## config.mk

```make
export PLATFORM = asap7
export DESIGN_NAME = score_scheduler_flat
export DESIGN_NICKNAME = d
export VERILOG_FILES = /design/src/rtl/score_scheduler_if.sv /design/src/rtl/score_scheduler.sv /design/src/flat_wrapper.sv
export SDC_FILE = /design/constraint.sdc
export NUM_CORES = 1
export LEC_CHECK = 0
export ABC_AREA = 1
export BUFFER_PORTS_ARGS = -buffer_cell BUFx2_ASAP7_75t_R
export CAP_MARGIN = 20
export CORE_MARGIN = 1.2
export CORE_UTILIZATION = 45
export CORNER = BC
export DETAILED_ROUTE_END_ITERATION = 7
export GPL_TIMING_DRIVEN = 0
export HOLD_SLACK_MARGIN = 10.0
export MAX_ROUTING_LAYER = M5
export SLEW_MARGIN = 10
export SYNTH_ARGS = -nofsm -noshare
export SYNTH_HDL_FRONTEND = slang
export SYNTH_SLANG_ARGS = --single-unit
```

## constraint.sdc

```tcl
# times in ps, capacitances in fF
create_clock -name clk -period 800 [get_ports clk]
set_input_delay 40 -clock clk [delete_from_list [all_inputs] [get_ports clk]]
set_output_delay 40 -clock clk [all_outputs]
set_load 3 [all_outputs]
```

## src/rtl/score_scheduler_if.sv

```systemverilog
// score_scheduler_if: event, config and score bundle between detectors and the score path
interface score_scheduler_if;
  logic [3:0] i_event;
  logic       i_clear;
  logic       i_freeze;
  logic       i_cfg_we;
  logic [1:0] i_cfg_sel;
  logic [6:0] i_cfg_value;
  logic [9:0] o_score;
  logic [3:0] o_grant;
  logic       o_busy;
  logic       o_drop;
  logic       o_score_max;
  modport master(
    output i_event, i_clear, i_freeze, i_cfg_we, i_cfg_sel, i_cfg_value,
    input  o_score, o_grant, o_busy, o_drop, o_score_max
  );
  modport slave(
    input  i_event, i_clear, i_freeze, i_cfg_we, i_cfg_sel, i_cfg_value,
    output o_score, o_grant, o_busy, o_drop, o_score_max
  );
endinterface

```

## src/rtl/score_scheduler.sv

```systemverilog
// score_scheduler: round-robin drain of per-requester event counters into a saturating score
module score_scheduler #(
  parameter int N_REQ     = 4,
  parameter int PEND_W    = 3,
  parameter int MAX_SCORE = 999,
  parameter int DEF_VALUE = 10
) (
  input logic              clk,
  input logic              rst_n,
  score_scheduler_if.slave bus
);
  localparam logic [1:0] IDLE  = 2'd0;
  localparam logic [1:0] SERVE = 2'd1;
  localparam logic [1:0] HOLD  = 2'd2;
  localparam logic [PEND_W-1:0] PEND_MAX = '1;
  logic [1:0]        state, state_nx;
  logic [PEND_W-1:0] pend [N_REQ];
  logic [PEND_W-1:0] pend_nx [N_REQ];
  logic [6:0]        value [N_REQ];
  logic [1:0]        rr, win;
  logic              found, grant, any_now, any_nx, drop_nx;
  logic [10:0]       sum;
  // first requester with pending events, scanning upward from the rr pointer
  always_comb begin
    win   = rr;
    found = 1'b0;
    for (int k = N_REQ - 1; k >= 0; k--) begin
      if (pend[rr + 2'(k)] != '0) begin
        win   = rr + 2'(k);
        found = 1'b1;
      end
    end
  end
  assign grant = found && state == SERVE && !bus.i_freeze;
  assign sum   = {1'b0, bus.o_score} + {4'd0, value[win]};
  // pending counters: event and grant together cancel; a full counter drops the event
  always_comb begin
    drop_nx = bus.o_drop;
    any_nx  = 1'b0;
    any_now = 1'b0;
    for (int i = 0; i < N_REQ; i++) begin
      pend_nx[i] = pend[i];
      if (bus.i_event[i] && !(grant && win == 2'(i))) begin
        if (pend[i] == PEND_MAX) drop_nx = 1'b1;
        else pend_nx[i] = pend[i] + 1'b1;
      end else if (!bus.i_event[i] && grant && win == 2'(i)) begin
        pend_nx[i] = pend[i] - 1'b1;
      end
      any_nx  = any_nx | (pend_nx[i] != '0);
      any_now = any_now | (pend[i] != '0);
    end
    state_nx = bus.i_freeze ? HOLD : (any_nx && !bus.i_clear) ? SERVE : IDLE;
  end
  assign bus.o_busy      = any_now;
  assign bus.o_score_max = bus.o_score == 10'(MAX_SCORE);
  // registered state, counters, config values and outputs; clear keeps the config values
  always_ff @(posedge clk) begin
    if (!rst_n) begin
      state       <= IDLE;
      rr          <= '0;
      bus.o_score <= '0;
      bus.o_grant <= '0;
      bus.o_drop  <= 1'b0;
      for (int i = 0; i < N_REQ; i++) begin
        pend[i]  <= '0;
        value[i] <= 7'(DEF_VALUE);
      end
    end else begin
      state <= state_nx;
      if (bus.i_cfg_we) value[bus.i_cfg_sel] <= bus.i_cfg_value;
      if (bus.i_clear) begin
        rr          <= '0;
        bus.o_score <= '0;
        bus.o_grant <= '0;
        bus.o_drop  <= 1'b0;
        for (int i = 0; i < N_REQ; i++) pend[i] <= '0;
      end else begin
        pend        <= pend_nx;
        bus.o_drop  <= drop_nx;
        bus.o_grant <= grant ? 4'b0001 << win : 4'b0000;
        if (grant) begin
          rr          <= win + 2'd1;
          bus.o_score <= sum > 11'(MAX_SCORE) ? 10'(MAX_SCORE) : sum[9:0];
        end
      end
    end
  end
endmodule

```

## src/flat_wrapper.sv

```systemverilog
// flat-port wrapper written by rule: the top's interface ports become plain ports
module score_scheduler_flat 
#(
  parameter int N_REQ     = 4,
  parameter int PEND_W    = 3,
  parameter int MAX_SCORE = 999,
  parameter int DEF_VALUE = 10
)
  (clk, rst_n, bus_i_event, bus_i_clear, bus_i_freeze, bus_i_cfg_we, bus_i_cfg_sel, bus_i_cfg_value, bus_o_score, bus_o_grant, bus_o_busy, bus_o_drop, bus_o_score_max);
  score_scheduler_if bus_i ();
  input logic clk;
  input logic rst_n;
  input wire logic [$bits(bus_i.i_event)-1:0] bus_i_event;
  input wire logic [$bits(bus_i.i_clear)-1:0] bus_i_clear;
  input wire logic [$bits(bus_i.i_freeze)-1:0] bus_i_freeze;
  input wire logic [$bits(bus_i.i_cfg_we)-1:0] bus_i_cfg_we;
  input wire logic [$bits(bus_i.i_cfg_sel)-1:0] bus_i_cfg_sel;
  input wire logic [$bits(bus_i.i_cfg_value)-1:0] bus_i_cfg_value;
  output wire logic [$bits(bus_i.o_score)-1:0] bus_o_score;
  output wire logic [$bits(bus_i.o_grant)-1:0] bus_o_grant;
  output wire logic [$bits(bus_i.o_busy)-1:0] bus_o_busy;
  output wire logic [$bits(bus_i.o_drop)-1:0] bus_o_drop;
  output wire logic [$bits(bus_i.o_score_max)-1:0] bus_o_score_max;
  assign bus_i.i_event = bus_i_event;
  assign bus_i.i_clear = bus_i_clear;
  assign bus_i.i_freeze = bus_i_freeze;
  assign bus_i.i_cfg_we = bus_i_cfg_we;
  assign bus_i.i_cfg_sel = bus_i_cfg_sel;
  assign bus_i.i_cfg_value = bus_i_cfg_value;
  assign bus_o_score = bus_i.o_score;
  assign bus_o_grant = bus_i.o_grant;
  assign bus_o_busy = bus_i.o_busy;
  assign bus_o_drop = bus_i.o_drop;
  assign bus_o_score_max = bus_i.o_score_max;
  score_scheduler #(.N_REQ(N_REQ), .PEND_W(PEND_W), .MAX_SCORE(MAX_SCORE), .DEF_VALUE(DEF_VALUE)) u_core (.clk(clk), .rst_n(rst_n), .bus(bus_i));
endmodule
```

==> results.ini, run 1 <==
[detailed_routing]
dr.pass1.iters=3
drt-m2-wl_um=583
wirelength_um=1280
ant_nets=0
via_per_inst=6.72
dr_total_vias=4574
dr_wl_m3_um=590
drt_iter0_drc=62
drc=0
wire_per_inst_um=1.88
dr_wl_m4_um=72

[sta]
setup_viol=0
rsz0062_at_grt=false
fin_ws_ps=361
whs_ps=15.7
hold_violations=0
clock_skew_ps=2.97
timing.final.crit_share_pct=54.8
fmax_mhz=2280
fin_setup_tns_ps=0
maxSlewViolCount=0
slew_headroom_pct=76.2
fin_crit_ps=439
worst_pin_slew_ps=76.0

[synth]
seq_area_frac_synth_pct=27.0
syn_inst=538
ys_types=38
synth_top_area_share_pct=27.0
synthSimpleGateAreaFrac_pct=29.3
synth_compound_area_share_pct=32.7
syn_nets=557
synth_warnings=1
avgSynthCellArea_um2=0.118
synth_comb_area_leader=compound AO/OA/AOI/OAI gates
synth_top_cell_by_area=DFFHQNx1
synthTopCellsByArea=DFFHQNx1, AOI21x1, OAI21x1
synthAdderAreaFrac_pct=0.320
synth_xor_area_share_pct=1.81
syn_area_um2=63.7
ys_seq_elements=59

[pwr]
max-vdd-ir-drop_mv=1.78
p_leak_nw=46.1
p_per_area_mw_per_mm2=4270

[clock_network]
clockRootBuffer=BUFx4
clock_latency_ps=47
cts_tree=done
cts_setup_buffers=0
cts.clk_slew.worst_paths_ps=17
htreeDepth=3
clock-sinks=59
cts_buffers=9
cts_resized=0
cts_hold_buffers=7
clk_path_buf_depth=2

[global_routing]
grtUsageTotal_pct=10.3
grt_pass1_vias=4233
grt_max_degree=12
overflow=0
grt_pass1_wl_um=2100

[critical_path]
start_kind=flip-flop
path_class=flip-flop to flip-flop
cp.required_ps=835
cp_max_fo=10
crit_arrival_ps=474
crit_chain=NAND2x2 -> INVx1 -> NAND2x1 -> AND2x4 -> NAND2x2 -> AND2x4 -> INVx1 -> OAI21x1 -> BUFx6f -> AOI21x1 -> OAI21x1 -> AND2x2 -> FAx1 -> INVx1 -> AOI21x1 -> OAI21x1 -> OAI21x1 -> XOR2x2 -> NOR2x2 -> AOI21x1 -> NAND2x1 -> AOI21x1
end_kind=flip-flop
critPathMaxStageDelay_ps=50
cp_top_family=simple AND/OR/NAND/NOR gates
crit_buf_inv=4
slowest_stage=DFFHQNx1

[final_layout]
register_area_um2=17.2
final_cell_count_no_fill=681
antenna_cells=0
drive_above_1_share_pct=22.7
mostFrequentLayoutCells=INVx1, AOI21x1, DFFHQNx1
multi_input_area_um2=40.9
fin_util_pct=52.1
syn2layout_area_growth_pct=12.3
nets=609
fillers=736
layout_commonest_cell=INVx1

[floorplan]
core_um2=137
die_x_um=14.3
die_y_um=14.3
initial_core_util_pct=46.4
io_pins=35
fp-row-count=43
die_area_um2=204

[placement]
portBuffers=34
placed_cells=658
gp_congestion=0.650
dpl.hpwl_um=1080
pre_cts_ws_ps=366

[outcome]
outcome=complete, no violations

[flow_run]
drv_cap=0

[min_path]
hp-class=primary input to flip-flop

-- worst paths after layout --
check | from | endpoint | slack, ps | cells after the start
setup / recovery | u_core.pend[0] | u_core.bus.o_score[4] | 361 | 22
hold / removal | bus_i_cfg_sel[0] | u_core.value[1][6] | 16 | 2
setup reg to reg | u_core.pend[0] | u_core.bus.o_score[4] | 361 | 22
hold reg to reg | u_core.value[2][1] | u_core.value[2][1] | 37 | 1
-- per-layer routing --
metal,global-route usage [%],vias up,share of wire (%)
M7,-,-,0
M1,-,1883,-
M3,14.7,177,46
M2,19.7,2484,46
M6,-,0,0
M5,2.28,0,2.3
M4,1.68,30,5.6
-- power by group --
group,internal [W],switching [W],leakage [nW]
clock,0.0000723,0.0000468,2.07
sequential,0.000115,0.00000279,9.41
combinational,0.0000237,0.0000454,34.6
total,0.000211,0.0000950,46.1
-- Yosys cell counts --
cell,count
NOR2x1,51
INVx2,2
XOR2x2,3
BUFx3,1
AO32x1,10
OAI22x1,1
XOR2x1,1
OR5x1,1
BUFx6f,5
XNOR2x2,2
AND2x4,2
AND2x2,22
AND5x1,1
OA21x2,12
NOR2x2,5
DFFHQNx1,59
XNOR2x1,1
AO21x1,20
OR2x2,3
AND3x1,24
AOI221x1,3
NAND2x2,7
AO22x1,5
BUFx12f,1
INVx1,89
OR4x1,2
NAND3x1,8
AND4x1,2
NAND2x1,51
BUFx4f,2
NOR3x1,4
NAND3x2,3
BUFx2,4
OAI21x1,51
AOI21x1,70
AOI22x1,5
OA211x2,4
FAx1,1
-- stage by stage --
step	cell area, um^2	total power, W
floorplan	63.7	0.000180
detailed placement	68.7	0.000190
global route	71.6	0.000314
finish	71.6	0.000306
CTS	71.6	0.000308
global placement	68.7	0.000190
-- area by class of cell --
| cell class | count | share of cell area (%) |
|---|---|---|
| Multi-Input combinational cell | 375 | 57.1 |
| Sequential cell | 59 | 24.0 |
| Inverter | 91 | 5.60 |
| Timing Repair Buffer | 41 | 4.18 |
| Tap cell | 86 | 3.50 |
| Clock buffer | 13 | 2.93 |
| Buffer | 13 | 2.24 |
| Clock inverter | 3 | 0.367 |
-- cells by family after synthesis --
group | after synthesis
compound gates | 181
xor+xnor | 7
fa+ha+maj | 1
buf+inv | 104
flops | 59
simple gates | 186
-- registers in the layout, summed over array words and instances (netlist names) --
signal	flops
u_core.rr	2
u_core.bus.o_grant	4
u_core.bus.o_score	10
u_core.state	2
u_core.bus.o_drop	1
u_core.pend	12
u_core.value	28
Note: power is estimated with default switching activity, not from simulation.
==> inputs of run 2 (changes only) <==
Settings changed: PLACE_DENSITY set to 0.67.
Clock period 800 ps to 403 ps, I/O delays scaled along.
==> run 2 against run 1 <==
Critical path depth increased by 1. Routed wire length increased by 2.6%. Fmax increased by 9.6%. Highest routed layer unchanged. Die area unchanged. Count of clock-buffer cells in the layout decreased by 2. Sequential cell count unchanged. Cell count increased by 7.8%. Cell area increased by 6.7%. Global-route usage increased by 0.083 points. Critical endpoint is now u_core.bus.o_score[0]. Clock power increased by 84%. Hold slack got worse by 3.6 ps.
==> results.ini, run 2 (same netlist as run 1, synthesis figures left out) <==
[placement]
dpl.hpwl_um=1060  ; -1.7%
dpl_cell_area_um2=68.7  ; unchanged
portBuffers=34  ; unchanged
gp_congestion=0.606  ; -6.8%

[floorplan]
die_x_um=14.3  ; unchanged
die_y_um=14.3  ; unchanged
initial_core_util_pct=46.4  ; unchanged
io_pins=35  ; unchanged
core_um2=137  ; unchanged
die_area_um2=204  ; unchanged
fp-row-count=43  ; unchanged

[detailed_routing]
ant_nets=0  ; unchanged
drt_iter0_drc=23  ; -63%
via_per_inst=6.58  ; -2.1%
dr_total_vias=4828  ; +5.6%
wirelength_um=1310  ; +2.6%
wire_per_inst_um=1.78  ; -4.8%
dr.pass1.iters=3  ; unchanged
drc=0  ; unchanged

[final_layout]
nets=663  ; +8.9%
drive_above_1_share_pct=29.8  ; +7.1 points
fin_util_pct=55.6  ; +3.5 points
mostFrequentLayoutCells=INVx1, AOI21x1, DFFHQNx1
layout_commonest_cell=INVx1
antenna_cells=0  ; unchanged
syn2layout_area_growth_pct=19.8
reg_top3=u_core.value: 28 flops, u_core.pend: 12 flops, u_core.bus.o_score: 10 flops
final_cell_area_um2=76.4  ; +6.7%
largest_register_ffs=28  ; unchanged
largest_register=u_core.value

[pwr]
p_per_area_mw_per_mm2=8010  ; +88%
p_sw_w=0.000195  ; +110%
p_leak_nw=51.9  ; +13%
p_int_w=0.000417  ; +98%
p_comb_share_pct=26.1  ; +3.5 points
swShare_pct=31.9  ; +0.79 points
power_frac_seq_pct=38.1  ; -0.3 points
max-vdd-ir-drop_mv=3.39  ; +91%
p_clk_share_pct=35.8  ; -3.2 points

[sta]
timing.final.crit_share_pct=99.3  ; +44 points
hold_violations=0  ; unchanged
fmax_mhz=2500  ; +9.6%
clock_skew_ps=2.75  ; -0.221 ps
worst_pin_slew_ps=67.0  ; -8.98 ps
maxSlewViolCount=0  ; unchanged
fin_crit_ps=400  ; -38.5 ps
rsz0062_at_grt=true
slew_headroom_pct=79.0  ; +2.8 points
setup_viol=0  ; unchanged
whs_ps=12.1  ; -3.61 ps
fin_setup_tns_ps=0  ; unchanged

[clock_network]
cts_tree=done
htreeDepth=3  ; unchanged
cts.clk_slew.worst_paths_ps=17  ; about the same
cts_buffers=9  ; unchanged
clockRootBuffer=BUFx4
clock-sinks=59  ; unchanged
clock_latency_ps=47  ; about the same
clk_path_buf_depth=2  ; unchanged

[global_routing]
grt_pass1_wl_um=2140  ; +2.0%
grt_max_degree=12  ; unchanged
overflow=0  ; unchanged
grtUsageTotal_pct=10.4  ; +0.083 points
grt_pass1_vias=4557  ; +7.7%

[critical_path]
cp_max_fo=10  ; unchanged
start_kind=flip-flop
r2r_slack_ps=3  ; -358 ps
r2r_start=u_core.rr[0]
startpoint=u_core.rr[0]
rr_endpoint=u_core.bus.o_score[0]
cp.required_ps=438  ; -398 ps
end_kind=flip-flop
crit_end=u_core.bus.o_score[0]
rr_worst_depth=23  ; +4.5%
crit_arrival_ps=435  ; -39 ps
path_class=flip-flop to flip-flop

[min_path]
min_delay_path_depth=4  ; +2
hp-class=primary input to flip-flop

[flow_run]
drv_cap=0  ; unchanged

[outcome]
outcome=complete, no violations

==> run 2: worst max-delay path: stages, from the launching register on <==
cell and delay (ps):
DFFHQNx1 38, BUFx6f 18, BUFx12f 16, XNOR2x1 24, NAND2x1 19, NOR2x2 12, NOR2x2 12, AOI21x1 15
OAI21x1 20, BUFx6f 19, AOI21x1 9, OAI21x1 15, AOI21x1 12, INVx1 11, FAx1 14, INVx1 14
AOI21x1 11, OAI21x1 16, XOR2x2 30, OAI21x1 8, NOR2x1 12, BUFx3 15, AOI21x1 11, OAI22x1 10
==> run 2: worst min path at each step <==
stage / startpoint / endpoint
3_5_place_dp: bus_i_freeze / u_core.state[1]
3_3_place_gp: bus_i_freeze / u_core.state[1]
4_1_cts: bus_i_cfg_we / u_core.value[3][0]
5_1_grt: bus_i_cfg_value[1] / u_core.value[0][1]
6_report: bus_i_cfg_value[1] / u_core.value[0][1]
2_1_floorplan: rst_n / u_core.state[1]
==> run 2: metal layers <==
layer / GRT usage (%) / wire length (um) / vias up
M4: 1.43 / 68 / 35
M1: - / - / 1990
M6: - / 0 / 0
M2: 18.9 / 564 / 2616
M3: 15.8 / 645 / 187
M5: 2.48 / 31 / 0
M7: - / 0 / -
==> run 2: final cells by class <==
| class | count | area, um^2 |
|---|---|---|
| sequential | 59 | 17.2 |
| timing repair buffer | 95 | 7.76 |
| clock inverter | 4 | 0.335 |
| inverter | 91 | 4.04 |
| clock buffer | 11 | 1.79 |
| buffer | 13 | 1.62 |
| fill | 720 | 60.9 |
| multi-input combinational | 375 | 41.1 |
| tap | 86 | 2.51 |
==> run 2: power by group through the flow <==
| stage | Combinational (W) | Clock, W | Sequential [W] |
|---|---|---|---|
| after floorplan | 0.000117 | 0 | 0.000240 |
| after global placement | 0.000135 | 0 | 0.000241 |
| after detailed placement | 0.000136 | 0 | 0.000241 |
| after CTS | 0.000151 | 0.000221 | 0.000233 |
| after global routing | 0.000166 | 0.000229 | 0.000233 |
| final | 0.000159 | 0.000219 | 0.000233 |
==> run 2: through the flow <==
| step | cells | power [W] | worst slack, ps |
|---|---|---|---|
| floorplan | 538 | 0.000357 | 0.0733 |
| global placement | 658 | 0.000375 | -25.5 |
| detailed placement | 658 | 0.000377 | -28.5 |
| CTS | 714 | 0.000605 | 0.286 |
| global route | 734 | 0.000627 | -13.2 |
| finish | 734 | 0.000612 | 2.88 |
==> run 2: repair_timing <==
| action | CTS | global route |
|---|---|---|
| hold buffers | 18 | 0 |
| setup buffers | 23 | 20 |
| hold endpoints to repair | 22 | 0 |
| endpoints found under the setup margin | 7 | 9 |
| resized for setup | 5 | 3 |
| pin swaps | 24 | 29 |
| cloned | 0 | 0 |
==> inputs of run 3 (changes only) <==
--- a/config.mk
+++ b/config.mk
@@ -9,6 +9,8 @@
 export BUFFER_PORTS_ARGS = -buffer_cell BUFx2_ASAP7_75t_R
 export CAP_MARGIN = 20
+export CELL_PAD_IN_SITES_DETAIL_PLACEMENT = 0
+export CELL_PAD_IN_SITES_GLOBAL_PLACEMENT = 1
 export CORE_MARGIN = 1.2
-export CORE_UTILIZATION = 45
+export CORE_UTILIZATION = 43
 export CORNER = BC
 export DETAILED_ROUTE_END_ITERATION = 7
@@ -16,5 +18,5 @@
 export HOLD_SLACK_MARGIN = 10.0
 export MAX_ROUTING_LAYER = M5
-export PLACE_DENSITY = 0.67
+export PLACE_DENSITY_LB_ADDON = 0.1
 export SLEW_MARGIN = 10
 export SYNTH_ARGS = -nofsm -noshare
==> constraint.sdc (replaced) <==
# times in ps, capacitances in fF
create_clock -name clk -period 403 [get_ports clk]
set_input_delay 40.3 -clock clk [delete_from_list [all_inputs] [get_ports clk]]
set_output_delay 40.3 -clock clk [all_outputs]
set_load 3 [all_outputs]
==> run 3 against run 2 <==
Combinational power is 4% higher. Sequential share of layout area is 0.27 points lower. Cell count is 0.41% higher. Non-clock buffer count stayed put. Register-to-register slack hardly changed. Setup slack worse by 0.76 ps. Critical path type unchanged. Largest cell class unchanged.
==> results.ini, run 3 (same netlist as run 1, synthesis figures left out) <==
[detailed_routing]
dr_wl_m3_um=620  ; -3.9%
dr_wl_m4_um=83  ; +22%
dr_total_vias=4905  ; +1.6%
wire_per_inst_um=1.87  ; +4.8%
drc=0  ; unchanged
dr.pass1.iters=4  ; +1
ant_nets=0  ; unchanged
wirelength_um=1380  ; +5.2%
drt_iter0_drc=46  ; +100%
drt-m2-wl_um=651  ; +15%
via_per_inst=6.66  ; +1.2%

[clock_network]
cts.clk_slew.worst_paths_ps=19  ; +2 ps
cts_tree=done
htreeDepth=3  ; unchanged
cts_buffers=9  ; unchanged
clk_path_buf_depth=2  ; unchanged
clock-sinks=59  ; unchanged
clock_latency_ps=47  ; about the same
clockRootBuffer=BUFx4

[critical_path]
r2r_start=u_core.rr[0]
start_kind=flip-flop
crit_chain=BUFx6f -> BUFx12f -> XOR2x1 -> NOR2x1 -> NAND2x1 -> NAND2x1 -> OAI21x1 -> NAND3x2 -> BUFx6f -> AOI21x1 -> OAI21x1 -> AND2x2 -> FAx1 -> INVx1 -> AOI21x1 -> OAI21x1 -> XOR2x2 -> OAI21x1 -> NOR2x1 -> AOI21x1 -> BUFx3 -> AOI21x1
cp_max_fo=7  ; -3
r2r_slack_ps=2  ; about the same
rr_worst_depth=22  ; -4.3%
slowest_stage=DFFHQNx1
crit_arrival_ps=440  ; +5 ps
path_class=flip-flop to flip-flop
startpoint=u_core.rr[0]
crit_end=u_core.bus.o_score[1]
cp.required_ps=442  ; +5 ps
critPathMaxStageDelay_ps=39  ; about the same
rr_endpoint=u_core.bus.o_score[1]
end_kind=flip-flop

[sta]
hold_violations=0  ; unchanged
maxSlewViolCount=0  ; unchanged
rsz0062_at_grt=true
worst_pin_slew_ps=65.0  ; -2.06 ps
fin_crit_ps=401  ; +0.759 ps
timing.final.crit_share_pct=99.5  ; +0.19 points
setup_viol=0  ; unchanged
fin_ws_ps=2.12  ; -0.759 ps
slew_headroom_pct=79.7  ; +0.64 points
fmax_mhz=2490  ; -0.19%
clock_skew_ps=2.95  ; +0.198 ps

[outcome]
outcome=complete, no violations

[global_routing]
grt_pass1_vias=4510  ; -1.0%
overflow=0  ; unchanged
grtUsageTotal_pct=10.6  ; +0.20 points
grt_pass1_wl_um=2190  ; +2.6%
grt_max_degree=13  ; +1

[floorplan]
die_x_um=14.6  ; +1.9%
die_y_um=14.6  ; +1.9%
io_pins=35  ; unchanged
fp-row-count=44  ; +2.3%
initial_core_util_pct=44.3  ; -2.1 points
core_um2=144  ; +4.7%
die_area_um2=212  ; +3.9%

[final_layout]
mostFrequentLayoutCells=INVx1, AOI21x1, DFFHQNx1
antenna_cells=0  ; unchanged
final_cell_count_no_fill=737  ; +0.41%
largest_register=u_core.value
layout_commonest_cell=INVx1
drive_above_1_share_pct=29.7  ; -0.046 points
reg_top3=u_core.value: 28 flops, u_core.pend: 12 flops, u_core.bus.o_score: 10 flops
syn2layout_area_growth_pct=21.4
nets=663  ; unchanged
largest_register_ffs=28  ; unchanged

[pwr]
power_w=0.000675  ; +10%
p_comb_share_pct=24.6  ; -1.5 points
power_frac_seq_pct=34.5  ; -3.6 points
p_clk_share_pct=40.9  ; +5.1 points
max-vdd-ir-drop_mv=3.01  ; -11%
p_sw_w=0.000203  ; +4.2%
p_int_w=0.000471  ; +13%
swShare_pct=30.1  ; -1.7 points
p_leak_nw=53.5  ; +2.9%
p_per_area_mw_per_mm2=8720  ; +8.9%

[flow_run]
drv_cap=0  ; unchanged

[placement]
portBuffers=34  ; unchanged
pre_cts_ws_ps=-31.7  ; -3.17 ps
placed_cells=660  ; +0.30%
dpl.hpwl_um=1100  ; +4.1%
gp_congestion=0.643  ; +6.2%

[min_path]
hp-class=primary input to flip-flop

==> run 3: cell types whose count changed in the layout (fill, tap and decap cells not counted), sizes merged <==
cell  change
BUF       +2
INV       -1
==> run 3: stage by stage <==
| stage | area (um^2) | utilization (%) | hold WS [ps] | TNS (ps) |
|---|---|---|---|---|
| floorplan | 63.7 | - | 35.6 | 0 |
| global placement | 68.8 | 47.9 | 36.7 | -126 |
| detailed placement | 68.8 | 47.9 | 36.9 | -137 |
| CTS | 74.6 | 51.9 | 14.0 | 0 |
| global route | 77.3 | 53.8 | 13.9 | -54.1 |
| finish | 77.3 | 53.8 | 16.1 | 0 |
==> run 3: cell type report <==
class | count | area, um^2
plain buffers | 13 | 1.65
clock buffers | 13 | 2.46
clock inverters | 3 | 0.321
fillers | 837 | 66.4
inverters | 91 | 4.04
multi-input cells | 375 | 41.0
flip-flops and latches | 59 | 17.2
well taps | 88 | 2.57
repair buffers | 95 | 8.11
==> run 3: worst min-delay path by stage <==
stage	start	endpoint	slack, ps	cells past startpoint
global route	bus_i_cfg_sel[0]	u_core.value[1][6]	14	2
floorplan	u_core.value[2][1]	u_core.value[2][1]	36	1
CTS	bus_i_cfg_sel[0]	u_core.value[1][6]	14	2
finish	bus_i_cfg_sel[0]	u_core.value[1][6]	16	2
global placement	u_core.value[1][1]	u_core.value[1][1]	37	1
detailed placement	u_core.value[1][1]	u_core.value[1][1]	37	1
==> run 3: critical path: cells and delay by family (launching register included) <==
family / cells / cell delay (ps)
AND/OR/NAND/NOR: 6 / 93
AO/OA/AOI/OAI: 8 / 103
adder cells (fa/ha/maj): 1 / 14
flip-flops: 1 / 39
XOR/XNOR: 2 / 54
buffers and inverters: 5 / 83
==> run 3: power by group through the flow <==
stage | sequential [W] | combinational (W) | clock, W
after floorplan | 0.000240 | 0.000117 | 0
after global placement | 0.000241 | 0.000136 | 0
after detailed placement | 0.000241 | 0.000137 | 0
after CTS | 0.000233 | 0.000154 | 0.000278
after global routing | 0.000233 | 0.000173 | 0.000286
final | 0.000233 | 0.000166 | 0.000276
==> run 3: what timing repair did <==
action	in CTS	in global routing
pin swaps	23	26
hold buffers	7	0
cloned	1	1
setup buffers	24	28
resized for setup	7	2
setup endpoints to repair	7	7
hold endpoints to repair	15	0
==> run 3: metal layers <==
layer  up-vias  part of all wire (%)  track usage (%)
M7           -                     0                -
M6           0                     0                -
M5           0                   1.7             1.98
M4          23                   6.0             1.58
M3         177                    45             15.0
M2        2713                    47             21.0
M1        1992                     -                -
